File: src/rtl/array_sp_arbiter_if.sv
// ----------------------------------------------------------------------------
// array_sp_arbiter_if
// Requester-side bundle for array_sp_arbiter: two command channels
// (valid/ready, wmode, addr, wdata), two read-response channels
// (valid only, no backpressure), and the init_done status flag.
//   slave  : the arbiter's side (takes commands, returns responses)
//   master : the requesters' side
// ----------------------------------------------------------------------------
interface array_sp_arbiter_if #(
    parameter int ADDR_W = 14,
    parameter int DATA_W = 32
);
    logic              req0_valid;
    logic              req0_ready;
    logic              req0_wmode;
    logic [ADDR_W-1:0] req0_addr;
    logic [DATA_W-1:0] req0_wdata;
    logic              rsp0_valid;
    logic [DATA_W-1:0] rsp0_rdata;

    logic              req1_valid;
    logic              req1_ready;
    logic              req1_wmode;
    logic [ADDR_W-1:0] req1_addr;
    logic [DATA_W-1:0] req1_wdata;
    logic              rsp1_valid;
    logic [DATA_W-1:0] rsp1_rdata;

    logic              init_done;

    modport slave (
        input  req0_valid, req0_wmode, req0_addr, req0_wdata,
        input  req1_valid, req1_wmode, req1_addr, req1_wdata,
        output req0_ready, rsp0_valid, rsp0_rdata,
        output req1_ready, rsp1_valid, rsp1_rdata,
        output init_done
    );

    modport master (
        output req0_valid, req0_wmode, req0_addr, req0_wdata,
        output req1_valid, req1_wmode, req1_addr, req1_wdata,
        input  req0_ready, rsp0_valid, rsp0_rdata,
        input  req1_ready, rsp1_valid, rsp1_rdata,
        input  init_done
    );
endinterface

File: src/rtl/array_sp_arbiter.sv
// ----------------------------------------------------------------------------
// array_sp_arbiter
// Shares one single-port RW SRAM macro (1-cycle read latency) between two
// requesters with round-robin arbitration. Optionally zero-fills the whole
// array after reset before accepting traffic.
// Ports:
//   i_clk          clock, all state on posedge
//   i_rst          synchronous active-high reset
//   bus            requester bundle (array_sp_arbiter_if.slave)
//   o_sram_en      -> RW0_en
//   o_sram_wmode   -> RW0_wmode
//   o_sram_addr    -> RW0_addr
//   o_sram_wdata   -> RW0_wdata
//   i_sram_rdata   <- RW0_rdata
// ----------------------------------------------------------------------------
module array_sp_arbiter #(
    parameter int ADDR_W  = 14,
    parameter int DATA_W  = 32,
    parameter bit INIT_EN = 1'b1
) (
    input  logic              i_clk,
    input  logic              i_rst,
    array_sp_arbiter_if.slave bus,
    output logic              o_sram_en,
    output logic              o_sram_wmode,
    output logic [ADDR_W-1:0] o_sram_addr,
    output logic [DATA_W-1:0] o_sram_wdata,
    input  logic [DATA_W-1:0] i_sram_rdata
);

    typedef enum logic [0:0] {S_INIT, S_IDLE} state_t;

    localparam state_t RST_STATE = INIT_EN ? S_INIT : S_IDLE;
    localparam logic [ADDR_W-1:0] LAST_ADDR = {ADDR_W{1'b1}};

    state_t            r_state, w_state_nxt;
    logic [ADDR_W-1:0] r_cnt, w_cnt_nxt;
    logic              r_last_grant;   // 1: port 1 won the most recent grant
    logic [1:0]        r_rd_pipe;      // per-port read issued last cycle
    logic              w_idle;
    logic              w_g0, w_g1;

    // Outputs are masked while reset is high so nothing is accepted or
    // issued to the macro in the cycle reset rises.
    assign w_idle = (r_state == S_IDLE) && !i_rst;

    // On contention the port that did not win last time goes first.
    assign w_g0 = w_idle && bus.req0_valid && (!bus.req1_valid ||  r_last_grant);
    assign w_g1 = w_idle && bus.req1_valid && (!bus.req0_valid || !r_last_grant);

    assign bus.req0_ready = w_g0;
    assign bus.req1_ready = w_g1;
    assign bus.init_done  = w_idle;

    // The macro holds read data until the next read, so both response
    // channels can look straight at the macro output.
    assign bus.rsp0_valid = r_rd_pipe[0];
    assign bus.rsp1_valid = r_rd_pipe[1];
    assign bus.rsp0_rdata = i_sram_rdata;
    assign bus.rsp1_rdata = i_sram_rdata;

    always_ff @(posedge i_clk) begin
        if (i_rst) begin
            r_state      <= RST_STATE;
            r_cnt        <= '0;
            r_last_grant <= 1'b0;
            r_rd_pipe    <= '0;
        end else begin
            r_state   <= w_state_nxt;
            r_cnt     <= w_cnt_nxt;
            r_rd_pipe <= {w_g1 && !bus.req1_wmode, w_g0 && !bus.req0_wmode};
            if (w_g0 || w_g1)
                r_last_grant <= w_g1;
        end
    end

    always_comb begin
        w_state_nxt  = r_state;
        w_cnt_nxt    = r_cnt;
        o_sram_en    = 1'b0;
        o_sram_wmode = 1'b0;
        o_sram_addr  = '0;
        o_sram_wdata = '0;
        case (r_state)
            S_INIT: begin
                o_sram_en    = !i_rst;
                o_sram_wmode = 1'b1;
                o_sram_addr  = r_cnt;
                w_cnt_nxt    = r_cnt + 1'b1;   // wraps back to 0 after the last entry
                if (r_cnt == LAST_ADDR)
                    w_state_nxt = S_IDLE;
            end
            S_IDLE: begin
                if (w_g0) begin
                    o_sram_en    = 1'b1;
                    o_sram_wmode = bus.req0_wmode;
                    o_sram_addr  = bus.req0_addr;
                    o_sram_wdata = bus.req0_wdata;
                end else if (w_g1) begin
                    o_sram_en    = 1'b1;
                    o_sram_wmode = bus.req1_wmode;
                    o_sram_addr  = bus.req1_addr;
                    o_sram_wdata = bus.req1_wdata;
                end
            end
            default: w_state_nxt = RST_STATE;
        endcase
    end

endmodule
File: src/flat_wrapper.sv
// flat-port wrapper written by rule: the top's interface ports become plain ports
module array_sp_arbiter_flat 
#(
    parameter int ADDR_W  = 14,
    parameter int DATA_W  = 32,
    parameter bit INIT_EN = 1'b1
)
  (i_clk, i_rst, o_sram_en, o_sram_wmode, o_sram_addr, o_sram_wdata, i_sram_rdata, bus_req0_valid, bus_req0_wmode, bus_req0_addr, bus_req0_wdata, bus_req1_valid, bus_req1_wmode, bus_req1_addr, bus_req1_wdata, bus_req0_ready, bus_rsp0_valid, bus_rsp0_rdata, bus_req1_ready, bus_rsp1_valid, bus_rsp1_rdata, bus_init_done);
  array_sp_arbiter_if #(.ADDR_W(ADDR_W), .DATA_W(DATA_W)) bus_i ();
  input  logic i_clk;
  input  logic i_rst;
  output logic o_sram_en;
  output logic o_sram_wmode;
  output logic [ADDR_W-1:0] o_sram_addr;
  output logic [DATA_W-1:0] o_sram_wdata;
  input  logic [DATA_W-1:0] i_sram_rdata;
  input wire logic [$bits(bus_i.req0_valid)-1:0] bus_req0_valid;
  input wire logic [$bits(bus_i.req0_wmode)-1:0] bus_req0_wmode;
  input wire logic [$bits(bus_i.req0_addr)-1:0] bus_req0_addr;
  input wire logic [$bits(bus_i.req0_wdata)-1:0] bus_req0_wdata;
  input wire logic [$bits(bus_i.req1_valid)-1:0] bus_req1_valid;
  input wire logic [$bits(bus_i.req1_wmode)-1:0] bus_req1_wmode;
  input wire logic [$bits(bus_i.req1_addr)-1:0] bus_req1_addr;
  input wire logic [$bits(bus_i.req1_wdata)-1:0] bus_req1_wdata;
  output wire logic [$bits(bus_i.req0_ready)-1:0] bus_req0_ready;
  output wire logic [$bits(bus_i.rsp0_valid)-1:0] bus_rsp0_valid;
  output wire logic [$bits(bus_i.rsp0_rdata)-1:0] bus_rsp0_rdata;
  output wire logic [$bits(bus_i.req1_ready)-1:0] bus_req1_ready;
  output wire logic [$bits(bus_i.rsp1_valid)-1:0] bus_rsp1_valid;
  output wire logic [$bits(bus_i.rsp1_rdata)-1:0] bus_rsp1_rdata;
  output wire logic [$bits(bus_i.init_done)-1:0] bus_init_done;
  assign bus_i.req0_valid = bus_req0_valid;
  assign bus_i.req0_wmode = bus_req0_wmode;
  assign bus_i.req0_addr = bus_req0_addr;
  assign bus_i.req0_wdata = bus_req0_wdata;
  assign bus_i.req1_valid = bus_req1_valid;
  assign bus_i.req1_wmode = bus_req1_wmode;
  assign bus_i.req1_addr = bus_req1_addr;
  assign bus_i.req1_wdata = bus_req1_wdata;
  assign bus_req0_ready = bus_i.req0_ready;
  assign bus_rsp0_valid = bus_i.rsp0_valid;
  assign bus_rsp0_rdata = bus_i.rsp0_rdata;
  assign bus_req1_ready = bus_i.req1_ready;
  assign bus_rsp1_valid = bus_i.rsp1_valid;
  assign bus_rsp1_rdata = bus_i.rsp1_rdata;
  assign bus_init_done = bus_i.init_done;
  array_sp_arbiter #(.ADDR_W(ADDR_W), .DATA_W(DATA_W), .INIT_EN(INIT_EN)) u_core (.i_clk(i_clk), .i_rst(i_rst), .bus(bus_i), .o_sram_en(o_sram_en), .o_sram_wmode(o_sram_wmode), .o_sram_addr(o_sram_addr), .o_sram_wdata(o_sram_wdata), .i_sram_rdata(i_sram_rdata));
endmodule
File: config.mk
export PLATFORM = ihp-sg13g2
export DESIGN_NAME = array_sp_arbiter_flat
export DESIGN_NICKNAME = d
export VERILOG_FILES = /design/src/rtl/array_sp_arbiter_if.sv /design/src/rtl/array_sp_arbiter.sv /design/src/flat_wrapper.sv
export SDC_FILE = /design/constraint.sdc
export NUM_CORES = 1
export LEC_CHECK = 0
export ABC_AREA = 1
export ABC_CLOCK_PERIOD_IN_PS = 1860
export BUFFER_PORTS_ARGS = -buffer_cell sg13g2_buf_2
export CAP_MARGIN = 20
export CORE_ASPECT_RATIO = 1.1
export CORE_UTILIZATION = 40
export CTS_CLUSTER_DIAMETER = 40
export CTS_CLUSTER_SIZE = 6
export DETAILED_ROUTE_END_ITERATION = 6
export GPL_TIMING_DRIVEN = 0
export PLACE_DENSITY = 0.89
export SLEW_MARGIN = 20
export SYNTH_ARGS = -nofsm -noshare
export SYNTH_HDL_FRONTEND = slang
export SYNTH_SLANG_ARGS = --single-unit
File: constraint.sdc
create_clock -name i_clk -period 1.86 [get_ports i_clk]
set_clock_uncertainty 0.15 [all_clocks]
set_input_delay 0.093 -clock i_clk [delete_from_list [all_inputs] [get_ports i_clk]]
set_output_delay 0.093 -clock i_clk [all_outputs]
set_load 0.05 [all_outputs]
==> results of run 1 <==
==> cells by family after synthesis <==
logic type,Yosys count,synth area share (%)
AOI/OAI and AO/OA,46,12.5
and+or+nand+nor,145,34.0
other,1,0.214
DFF,18,26.0
buffers and inverters,125,27.3
==> what timing repair did <==
| action | CTS | global route |
|---|---|---|
| setup endpoints to repair | 39 | 37 |
| gates cloned | 0 | 0 |
| setup buffers | 0 | 1 |
| resized for setup | 15 | 7 |
| pin swaps | 1 | 3 |
| hold endpoints to repair | 7 | 0 |
| hold buffers | 3 | 0 |
==> Yosys cell counts <==
master / instances / area, µm²
sg13g2_inv_8: 1 / 18.1
sg13g2_a21o_1: 1 / 12.7
sg13g2_tiehi: 1 / 7.26
sg13g2_nor2_2: 3 / 32.7
sg13g2_inv_2: 1 / 7.26
sg13g2_nor2b_1: 2 / 18.1
sg13g2_dfrbpq_1: 18 / 882
sg13g2_nor3_1: 7 / 63.5
sg13g2_inv_4: 1 / 10.9
sg13g2_buf_4: 2 / 29.0
sg13g2_nand2b_1: 1 / 9.07
sg13g2_nand3_1: 17 / 154
sg13g2_nand4_1: 2 / 21.8
sg13g2_buf_8: 4 / 94.3
sg13g2_nand3b_1: 1 / 12.7
sg13g2_nand2_2: 4 / 43.5
sg13g2_nor2_1: 17 / 123
sg13g2_nand2_1: 88 / 639
sg13g2_buf_1: 65 / 472
sg13g2_nor2b_2: 1 / 12.7
sg13g2_o21ai_1: 36 / 327
sg13g2_a22oi_1: 2 / 21.7
sg13g2_nor3_2: 1 / 16.3
sg13g2_and2_1: 1 / 9.07
sg13g2_a21oi_1: 7 / 63.5
sg13g2_buf_2: 5 / 45.4
sg13g2_inv_1: 46 / 250
==> power by group through the flow <==
stage	clock network [mW]	registers (mW)	logic, mW
floorplan	0	0.536	0.179
global placement	0	0.537	0.304
detailed placement	0	0.537	0.311
CTS	0.202	0.530	0.316
global route	0.217	0.530	0.334
finish	0.196	0.531	0.318
==> final cells by class <==
class | instances | area [µm²] | area share, %
repair buffers | 231 | 2170 | 37.5
multi-input cells | 191 | 1580 | 27.4
flip-flops and latches | 18 | 884 | 15.3
plain buffers | 76 | 640 | 11.1
inverters | 49 | 287 | 4.96
tie cells | 18 | 131 | 2.26
clock buffers | 5 | 72.6 | 1.26
clock inverters | 2 | 10.9 | 0.188
==> placed cells by master, fill, tap and decap left out, drive strengths merged, types with 2 or more instances in the layout <==
master and instances:
nor3 8, nand2 92, tiehi 18, a22oi 2
nand4 2, nor2 20, o21ai 36, nor2b 3
nand3 17, inv 51, dlygate4sd3 3, buf 309
a21oi 7, dfrbpq 18
==> routing by layer <==
metal   part of all wire (%)  global-route usage (%)  vias up  wire [µm]
Metal2                    53                    29.7     1234       7410
Metal1                     -                       -     1470          -
Metal4                   3.5                  0.0584        0        498
Metal5                     0                       0        -          0
Metal3                    44                    17.3       63       6160
==> state kept, by name (all words and copies together), names as in the netlist <==
register and cells:
u_core.r_cnt 14, u_core.r_state 1, u_core.r_last_grant 1, u_core.r_rd_pipe 2
==> worst reg2reg max path, stage delays in order, from the launching register on <==
cell	delay, ns
sg13g2_dfrbpq_2	0.21
sg13g2_inv_8	0.03
sg13g2_buf_2	0.12
sg13g2_nand2_2	0.09
sg13g2_nor3_2	0.16
sg13g2_nand4_1	0.21
sg13g2_nand2_1	0.07
sg13g2_nand2_1	0.06
sg13g2_nor2_1	0.05
==> worst max-delay path by stage <==
stage	slack, ns	endpoint	depth (start not counted)
4_1_cts	0.004	o_sram_wdata[6]	10
3_5_place_dp	-0.05	o_sram_wdata[11]	12
5_1_grt	0.004	o_sram_wdata[18]	10
3_3_place_gp	0.61	o_sram_addr[12]	8
2_1_floorplan	0.36	o_sram_wdata[10]	6
6_report	0.09	o_sram_wdata[14]	12
==> summary by stage, run 1 <==
Min path
The path class of the tightest hold or removal check is in -> reg. The startpoint identified for the worst hold timing path is bus_req1_valid. The worst hold path passes through 5 cells.

The worst hold path terminates at u_core.r_rd_pipe[1].

Floorplanning
The number of placed I/O pins is about 250. The standard cell core area is between 8000 and 9000 µm². In this run the horizontal extent of the chip is ~120 µm. The area of the die is 16,200 µm². The well tap count is 0. The effective utilization at floorplan is 41.1%. The floorplan step set the die height to 132 µm. The initialized floorplan defines 25 standard-cell rows.

Clocking
After clock tree synthesis, the clock-pin slew on the worst setup and hold paths is 0.04 ns. The total clock buffers created by CTS is 5. The longest clock path from root to sink contains 2 buffers. For the worst-skew pair, the clock arrives at the later sink with an insertion delay of about 0.19 ns. The total clock sinks is 18.

The CTS tree is done. The buffer cell driving the clock tree root is sg13g2_buf_4. The H-tree was split into 2 levels.

Worst setup path
The cell family contributing the most delay on the critical path is buffers and inverters. The data arrival at the endpoint of the critical path is 1.52 ns. The critical path class is in -> out. The largest fanout on the critical path is 8. The critical path starts at i_rst. STA classifies the critical path endpoint as a primary output. The data required time at the worst endpoint is between 1.5 and 2 ns. The startpoint type of the worst setup path is an input port. The endpoint identified for the worst register-to-register timing path is u_core.r_cnt[8]. The worst register-to-register path has a setup slack of 0.59 ns.

The number of cells on the worst reg-to-reg path is 8. The startpoint identified for the worst register-to-register timing path is u_core.r_state. On the worst path, the slowest cell contributes a delay of between 0.3 and 0.4 ns. By instance count, the cell type seen most on the critical path is sg13g2_buf_4. Walking the worst path, the cells encountered are dlygate4sd3_1 > buf_4 > nor2_2 > nand2_2 > inv_2 > buf_8 > buf_4 > buf_8 > buf_2 > nand2_1 > o21ai_1 > buf_4.

The slowest stage of the critical path is the sg13g2_dlygate4sd3_1 cell. The number of buffers and inverters on the critical path is 8.

Placement
At the end of routability-driven placement, the weighted congestion stood at about 0.63. Counting tap cells, the placed design contains a total of between 500 and 600 instances. The HPWL reported at the end of detailed placement is roughly 12 mm. The total cell area at the placement stage is ~5600 µm². Before CTS, the worst setup slack after placement is -0.0451 ns. The number of buffers inserted by port buffering is 214.

Yosys
The instance count of the mapped netlist is 335. The average cell area after synthesis is 10.1 µm². For this run, the number of Yosys warnings is 1. Summing the sequential cell areas from Yosys gives around 26% of the chip area. After synthesis the netlist holds a flip-flop and latch count of 18. In this run the cell area of the synthesized design comes to roughly 3400 µm². The number of different library cells in the post-synthesis netlist is 27.

STA
The post-route clock period utilization is a little over nine tenths. The max-slew headroom at the worst pin is 92.1%. The final count of pins violating max slew is 0. The max-fanout violation count was 0.

The setup TNS is 0 ns. The final-layout worst hold slack is between 0.02 and 0.03 ns. The smallest clock period supported by the final layout is computed as 1.77 ns. For the pin with the worst max-slew slack, the measured transition is roughly 0.2 ns. Setup repair after global routing left no endpoint under its margin. The final hold violation count came to 0. The number of setup violations in the final report is 0. Across all setup checks in the final design, the least slack found is approximately 0.09 ns. Derived from the worst setup path, the maximum achievable clock frequency is between 500 and 600 MHz.

Finish
Measured on the finished design, the core utilization comes to a little over two thirds. Of the cells placed in the final design, the portion with a size suffix greater than 1 is 42.9%. The final cell count without fillers is slightly below 600. The number of antenna diodes in the final layout is 0.

The filler cell count is approximately 470. From synthesis to final layout, the design area changed by 70.1%. Once layout is done, the placed cells without fillers occupy 5780 µm². After the last flow step, the layout net total stands at 720.

Global routing
Global routing consumed, over all layers together, between 10% and 20% of the routing resources. Entering global routing, the biggest net connects 9 pins. The number of antenna violations at the first check in global routing is 0. The final global-route overflow total is 0. The global-route wire length before repair is between 20 and 25 mm.

The number of global-route vias before repair is about 2.6k.

Pwr
The analysis attributes to net switching a power of around 0.3 mW. The internal portion of total power is around 0.75 mW. The proportion of power drawn by the clock network is approximately a fifth.

The design draws approximately 1.0 mW. The cell area power density is roughly 180 nW/µm². The cell leakage power is between 150 and 200 nW. The sequential share of power is roughly half. The switching part of the total is 27.9%.

The proportion of power drawn by combinational gates is between 30% and 40%. IR analysis of the VDD net gives a maximum drop of roughly 4.3 mV.

Status
The flow ran to the end, and the final reports show no timing, DRC or antenna violations.

Detailed routing
The first detailed-routing pass ran for 4 iterations. After detailed routing, the number of remaining DRC violations is 0. Summed over all layers, the routed wires come to 14.1 mm.

Dividing the detail-routed wire length by the instance count gives around 24 µm. The detail route stage leaves a number of antenna-violating nets equal to 0. For this block, the via count after detailed routing is 2,767. Dividing the detail-routed via count by the number of cells gives 4.69. The violation count after the first detailed-route iteration is 212.

Job
The count of max-cap constraint violations is 0.
No activity file was read; power rests on OpenSTA's default activity.
==> inputs of run 2 (changes only) <==
==> constraint.sdc (replaced) <==
create_clock -name i_clk -period 1.86 [get_ports i_clk]
set_clock_uncertainty 0.15 [all_clocks]
set_input_delay 0.372 -clock i_clk [delete_from_list [all_inputs] [get_ports i_clk]]
set_output_delay 0.372 -clock i_clk [all_outputs]
set_load 0.05 [all_outputs]
==> summary by stage, run 2 (same netlist as run 1, synthesis figures left out) <==
STA
The max-slew headroom at the worst pin is 92.2% (about the same). The final hold violation count is 0 (unchanged). The maximum frequency from static timing analysis is 545 MHz (-3.7%).

The worst setup margin is 0.0240 ns (-0.0684 ns). The measured slew at the worst slew-check pin came to 0.196 ns (-0.00131 ns). The number of setup violations in the final report came to 0 (unchanged). The final count of pins violating max slew is 0 (unchanged). The post-route clock period utilization was 98.7% (+3.7 points). The final critical delay including setup and external delays is 1.84 ns (+0.0684 ns). The setup TNS was 0 ns (unchanged).

The max-fanout violation count is 0 (unchanged). Setup repair after global routing could not meet its margin everywhere.

Floorplanning
The number of placed I/O pins came to 247 (unchanged). The area of the die came to 16,200 µm² (unchanged). The well tap count came to 0 (unchanged). The overall die height is 132 µm (unchanged). The number of rows in the core area is 25 (unchanged). The effective utilization at floorplan is 41.1% (unchanged). The standard cell core area came to 8260 µm² (unchanged). The chip width came to 123 µm (unchanged).

Pwr
The proportion of power drawn by the clock network is 18.7% (about the same). The overall power is 1.04 mW (-0.14%). The cell area power density is 167 nW/µm² (-7.4%). The sequential share of power is 50.9% (about the same).

The switching part of the total was 28.0% (+0.094 points). The proportion of power drawn by combinational gates is 30.4% (about the same). The cell leakage power is 188 nW (-3.6%). The internal portion of total power is 0.751 mW (-0.27%). The peak supply drop is 3.43 mV (-21%).

The switching power total is 0.292 mW (+0.20%).

Placement
The worst setup slack before clock tree synthesis is -0.375 ns (-0.330 ns). The number of buffers inserted by port buffering is 214 (unchanged). The routability congestion estimate from global placement is 0.635 (+0.40%). The total cell area at the placement stage is 5570 µm² (+0.29%). The HPWL reported at the end of detailed placement was 12.3 mm (-1.1%).

Worst setup path
The worst reg2reg path startpoint is u_core.r_state. The critical path class is reg -> out. The capturing element of the worst setup path is o_sram_wdata[18].

The startpoint of the worst setup timing path is u_core.r_state. The number of cells on the worst reg-to-reg path was 8 (unchanged). The critical path endpoint category is a primary output.

The register-to-register path setup slack was 0.54 ns (-0.05 ns). The largest fanout on the critical path is 8 (unchanged). The data arrival at the endpoint of the critical path came to 1.31 ns (-0.21 ns). The startpoint type of the worst setup path is a flop. The worst register-to-register path ends at u_core.r_cnt[8]. The data required time at the worst endpoint is 1.34 ns (-0.28 ns).

Finish
The largest registers in the layout are u_core.r_cnt: 14 flops, u_core.r_rd_pipe: 2 flops. Leaving out fill and tap cells, the most frequent cell in the layout is sg13g2_buf_2. The library cells used most frequently in the layout, excluding fill and tap cells, are 194 x sg13g2_buf_2, 81 x sg13g2_buf_1, 80 x sg13g2_nand2_1, 47 x sg13g2_inv_1, 36 x sg13g2_o21ai_1. The flip-flop count of the largest register, all copies and words added is 14 (unchanged). The area growth from synthesis to layout is 83.4%. The number of diodes is 0 (unchanged). The fraction of layout cells with a size suffix above 1 is 44.3% (+1.4 points).

The summed area of non-filler cells in the final layout came to 6230 µm² (+7.9%). The number of nets in the layout is 731 (+1.5%). The end-of-flow core utilization is 75.5% (+5.5 points).

More flip-flops sit in one register than any other, and that register is u_core.r_cnt.

Global routing
The largest net degree at the start of global routing is 9 (unchanged). The total track usage came to 11.4% (+0.075 points). The number of antenna violations at the first check in global routing was 0 (unchanged). The global-route wire length before repair is 20.6 mm (+1.2%). The number of global-route vias before repair was 2,681 (+1.3%).

The final global-route overflow total is 0 (unchanged).

Detailed routing
The total iterations of the first detailed-routing run is 4 (unchanged). The average wire length per cell after detail routing came to 24.7 µm (+3.4%). The mean number of vias per cell is 4.80 (+2.2%). The violation count after the first detailed-route iteration is 148 (-30%).

The count of nets left with antenna violations after detail routing is 0 (unchanged). The count of unresolved DRC violations after routing was 0 (unchanged). The total routed wirelength is 14.8 mm (+5.3%).

The total vias in the final route is 2,882 (+4.2%).

Clocking
The maximum buffer depth of the clock tree is 2 (unchanged). The total clock buffers created by CTS was 5 (unchanged). The CTS clock-pin slew for the worst setup and hold paths is 0.04 ns (about the same). The worst-skew pair later-pin latency is 0.19 ns (about the same).

The total clock sinks is 18 (unchanged). The H-tree depth is 2 (unchanged). The buffer cell driving the clock tree root is sg13g2_buf_4. TritonCTS built the clock tree. The total of hold buffers inserted after clock tree synthesis was 0 (-3).

Min path
The worst hold path belongs to the class in -> reg.

Job
The count of max-cap constraint violations was 0 (unchanged).

Status
The run finished with clean final reports.
-- run 2: cell types whose count changed in the layout (fill, tap and decap cells not counted), sizes merged --
cell         delta
dlygate4sd3     -3
buf            +14
-- run 2: how the worst min path moves through the flow --
stage	from	to	slack (ns)	cells after the start
global placement	u_core.r_cnt[7]	u_core.r_cnt[7]	0.15	2
global route	bus_req0_wmode	u_core.r_rd_pipe[0]	0.15	2
CTS	bus_req1_wmode	u_core.r_rd_pipe[1]	0.15	2
finish	bus_req1_wmode	u_core.r_rd_pipe[1]	0.15	2
detailed placement	u_core.r_cnt[2]	u_core.r_cnt[2]	0.15	2
floorplan	u_core.r_cnt[2]	u_core.r_cnt[2]	0.13	2
-- run 2: repair_timing --
| item | CTS | global route |
|---|---|---|
| gates cloned | 0 | 0 |
| setup endpoints to repair | 47 | 34 |
| pin swaps | 3 | 5 |
| gates resized for setup | 37 | 36 |
| setup buffers | 11 | 6 |
-- run 2: area by class of cell --
type | instances | area [µm²]
timing repair buffer | 242 | 2540
buffer | 76 | 688
clock inverter | 2 | 10.9
sequential | 18 | 884
inverter | 49 | 288
fill | 391 | 2020
multi-input combinational | 191 | 1620
tie | 18 | 131
clock buffer | 5 | 72.6
-- run 2: per-layer routing --
metal / GRT usage, % / wire (µm)
Metal3: 17.3 / 6200
Metal2: 29.9 / 8240
Metal5: 0 / 0
Metal4: 0.263 / 381
-- run 2: power by group through the flow --
stage	logic (mW)	registers [mW]	clock network (mW)
5_1_grt	0.334	0.530	0.213
2_1_floorplan	0.179	0.536	0
6_report	0.318	0.531	0.195
4_1_cts	0.312	0.530	0.197
3_5_place_dp	0.310	0.537	0
3_3_place_gp	0.305	0.536	0
-- run 2: through the flow --
stage	instances	hold slack, ns
after floorplan	352	0.133
after global placement	566	0.151
after detailed placement	579	0.153
after CTS	597	0.152
after global routing	601	0.153
final	601	0.154
-- run 2: critical path: stages, from the launching register on --
cell             delay, ns
sg13g2_dfrbpq_2       0.22
sg13g2_inv_8          0.03
sg13g2_nor2_2         0.08
sg13g2_buf_1          0.09
sg13g2_nand2_2        0.08
sg13g2_inv_2          0.07
sg13g2_buf_8          0.08
sg13g2_buf_16         0.07
sg13g2_buf_8          0.07
sg13g2_buf_16         0.07
sg13g2_nand2_1        0.05
sg13g2_o21ai_1        0.05
sg13g2_buf_4          0.16
==> inputs of run 3 (changes only) <==
Settings changed: CORE_ASPECT_RATIO 1.1 to not set.
==> summary by stage, run 3 (same netlist as run 1, synthesis figures left out) <==
Status
The flow ran to the end, and the final reports show no timing, DRC or antenna violations.

Global routing
The number of global-route vias before repair is 2,624 (-2.1%). The number of antenna violations at the first check in global routing came to 0 (unchanged). The total track usage was 10.9% (-0.47 points). The global-route wire length before repair was 19.4 mm (-5.8%).

The largest net degree at the start of global routing is 9 (unchanged). The final global-route overflow total is 0 (unchanged).

Min path
The path with the worst hold slack has its endpoint at u_core.r_rd_pipe[1]. The type of the most critical hold path is in -> reg. The worst hold path cell count is 2 (unchanged). The startpoint identified for the worst hold timing path is bus_req1_wmode.

Clocking
The total of hold buffers inserted after clock tree synthesis came to 0 (unchanged). TritonCTS built the clock tree. The H-tree depth is 2 (unchanged). The tree is rooted in a sg13g2_buf_4. The total clock sinks is 18 (unchanged). The worst-skew pair later-pin latency is 0.19 ns (about the same). The maximum buffer depth of the clock tree is 2 (unchanged). The CTS clock-pin slew for the worst setup and hold paths is 0.04 ns (about the same). The total clock buffers created by CTS is 5 (unchanged).

STA
The number of setup violations in the final report is 0 (unchanged). The final count of pins violating max slew is 0 (unchanged). The final critical delay including setup and external delays is 1.82 ns (-0.0186 ns). The maximum frequency from static timing analysis came to 550 MHz (+1.0%).

The worst setup margin is 0.0427 ns (+0.0186 ns). The post-route clock period utilization was 97.7% (-1.0 points). The final hold violation count came to 0 (unchanged).

The max-slew headroom at the worst pin is 92.1% (-0.11 points). The measured slew at the worst slew-check pin is 0.199 ns (+0.00265 ns). The final-layout worst hold slack is 0.158 ns (+0.00341 ns). Setup repair after global routing left no endpoint under its margin.

The max-fanout violation count is 0 (unchanged).

Detailed routing
The total routed wirelength is 13.8 mm (-6.5%). The mean number of vias per cell came to 4.57 (-4.7%). The violation count after the first detailed-route iteration was 196 (+32%).

The count of unresolved DRC violations after routing was 0 (unchanged). The average wire length per cell after detail routing was 23.5 µm (-4.6%). The total vias in the final route is 2,691 (-6.6%). The amount of wire on Metal3 after detailed routing is 6.00 mm (-3.1%). The length of routed Metal4 wiring is 451 µm (+18%). The total iterations of the first detailed-routing run is 4 (unchanged). The count of nets left with antenna violations after detail routing is 0 (unchanged). The wire length on Metal2 is 7.39 mm (-10%).

Finish
In the layout the commonest cells are 198 x sg13g2_buf_2, 85 x sg13g2_nand2_1, 71 x sg13g2_buf_1, 48 x sg13g2_inv_1, 36 x sg13g2_o21ai_1. The filler cell count came to 447 (+14%). The number of nets in the layout came to 719 (-1.6%).

The register area came to 884 µm² (unchanged). The fraction of layout cells with a size suffix above 1 is 43.6% (-0.63 points). The most common cell after layout, fill and taps aside is sg13g2_buf_2.

Counting flops per register, the top entry is u_core.r_cnt. In the final layout, the registers with the most flip-flops are u_core.r_cnt: 14 flops, u_core.r_rd_pipe: 2 flops. Compared with the post-synthesis result, the final layout area differs by 75.6%.

The flip-flop count of the largest register, all copies and words added is 14 (unchanged). The summed area of non-filler cells in the final layout is 5960 µm² (-4.3%). The final cell count without fillers is 589 (-2.0%). The area occupied by multi-input gates is 1600 µm² (-1.3%). The number of diodes is 0 (unchanged).

Worst setup path
The largest fanout on the critical path is 8 (unchanged). The startpoint type of the worst setup path is an input port. The number of cells on the worst reg-to-reg path is 8 (unchanged). The critical path is of the in -> out type.

In this run the critical register-to-register path is launched from u_core.r_state. The critical register-to-register path endpoint is u_core.r_cnt[8]. The register-to-register path setup slack is 0.48 ns (-0.06 ns). The data arrival at the endpoint of the critical path is 1.30 ns (about the same). The critical path endpoint category is a primary output.

The data required time at the worst endpoint came to 1.34 ns (about the same).

Floorplanning
The area of the die came to 16,200 µm² (about the same). The number of placed I/O pins was 247 (unchanged). The effective utilization at floorplan came to 40.8% (-0.31 points). The standard cell core area is 8320 µm² (+0.75%). The overall die height is 127 µm (-3.4%). The well tap count is 0 (unchanged). The number of rows in the core area is 24 (-4.0%).

The chip width is 127 µm (+3.5%).

Pwr
The peak supply drop is 3.59 mV (+4.7%). The overall power is 1.04 mW (-0.28%). The cell area power density is 174 nW/µm² (+4.2%). The cell leakage power is 194 nW (+3.0%).

Placement
The worst setup slack before clock tree synthesis was -0.351 ns (+0.0249 ns). The total cell area at the placement stage is 5570 µm² (unchanged). The number of buffers inserted by port buffering is 214 (unchanged). The routability congestion estimate from global placement is 0.571 (-10%). The instance count after placement with tap cells included is 579 (unchanged).

The HPWL reported at the end of detailed placement came to 12.1 mm (-2.1%).

Job
The count of max-cap constraint violations came to 0 (unchanged).
==> run 3: cell count changes in the layout (fill, tap and decap cells not counted), sizes merged <==
cell	change
buf	-12
==> run 3: worst max path at each step <==
stage | slack, ns | depth (start not counted) | endpoint | startpoint
finish | 0.04 | 12 | o_sram_wdata[10] | bus_req1_valid
global route | 0.004 | 9 | o_sram_wdata[22] | u_core.r_state
CTS | -0.001 | 9 | o_sram_wdata[14] | i_rst
detailed placement | -0.35 | 11 | o_sram_wdata[16] | i_rst
global placement | 0.08 | 8 | o_sram_wdata[1] | i_rst
floorplan | 0.01 | 5 | o_sram_wdata[10] | i_rst
==> run 3: area by class of cell <==
| type | count | share of cell area [%] |
|---|---|---|
| Inverter | 49 | 4.93 |
| Buffer | 76 | 11.0 |
| Multi-Input combinational cell | 191 | 26.8 |
| Timing Repair Buffer | 230 | 38.9 |
| Clock buffer | 5 | 1.22 |
| Tie cell | 18 | 2.19 |
| Clock inverter | 2 | 0.183 |
| Sequential cell | 18 | 14.8 |
==> run 3: worst max-delay path: stages <==
cell            delay (ns)
sg13g2_buf_2          0.05
sg13g2_inv_1          0.04
sg13g2_a21oi_2        0.08
sg13g2_nand2_2        0.09
sg13g2_inv_2          0.06
sg13g2_buf_8          0.08
sg13g2_buf_8          0.08
sg13g2_buf_8          0.07
sg13g2_buf_8          0.07
sg13g2_nand2_2        0.06
sg13g2_o21ai_1        0.07
sg13g2_buf_4          0.17
==> run 3: metal layers <==
layer,track usage (%),share of wire [%],up-vias
Metal1,-,-,1475
Metal2,28.5,53,1155
Metal3,16.6,43,61
Metal4,0.178,3.3,0
Metal5,0,0,-
==> run 3: through the flow <==
step / setup TNS (ns) / util [%]
after detailed placement: -9.69 / 67.0
after global routing: 0 / 71.7
after CTS: -0.00231 / 70.2
after global placement: 0 / 65.9
final: 0 / 71.7
after floorplan: 0 / -
==> run 3: power breakdown <==
group	switching (mW)	total (mW)	internal, mW
combinational	0.193	0.314	0.120
sequential	0.00289	0.531	0.528
clock	0.0940	0.196	0.102
total	0.290	1.04	0.750
==> run 3: repair_timing <==
item / in CTS / in global routing
gates cloned: 0 / 0
setup buffers: 1 / 2
endpoints found under the setup margin: 42 / 35
pin swaps: 3 / 4
gates resized for setup: 38 / 16
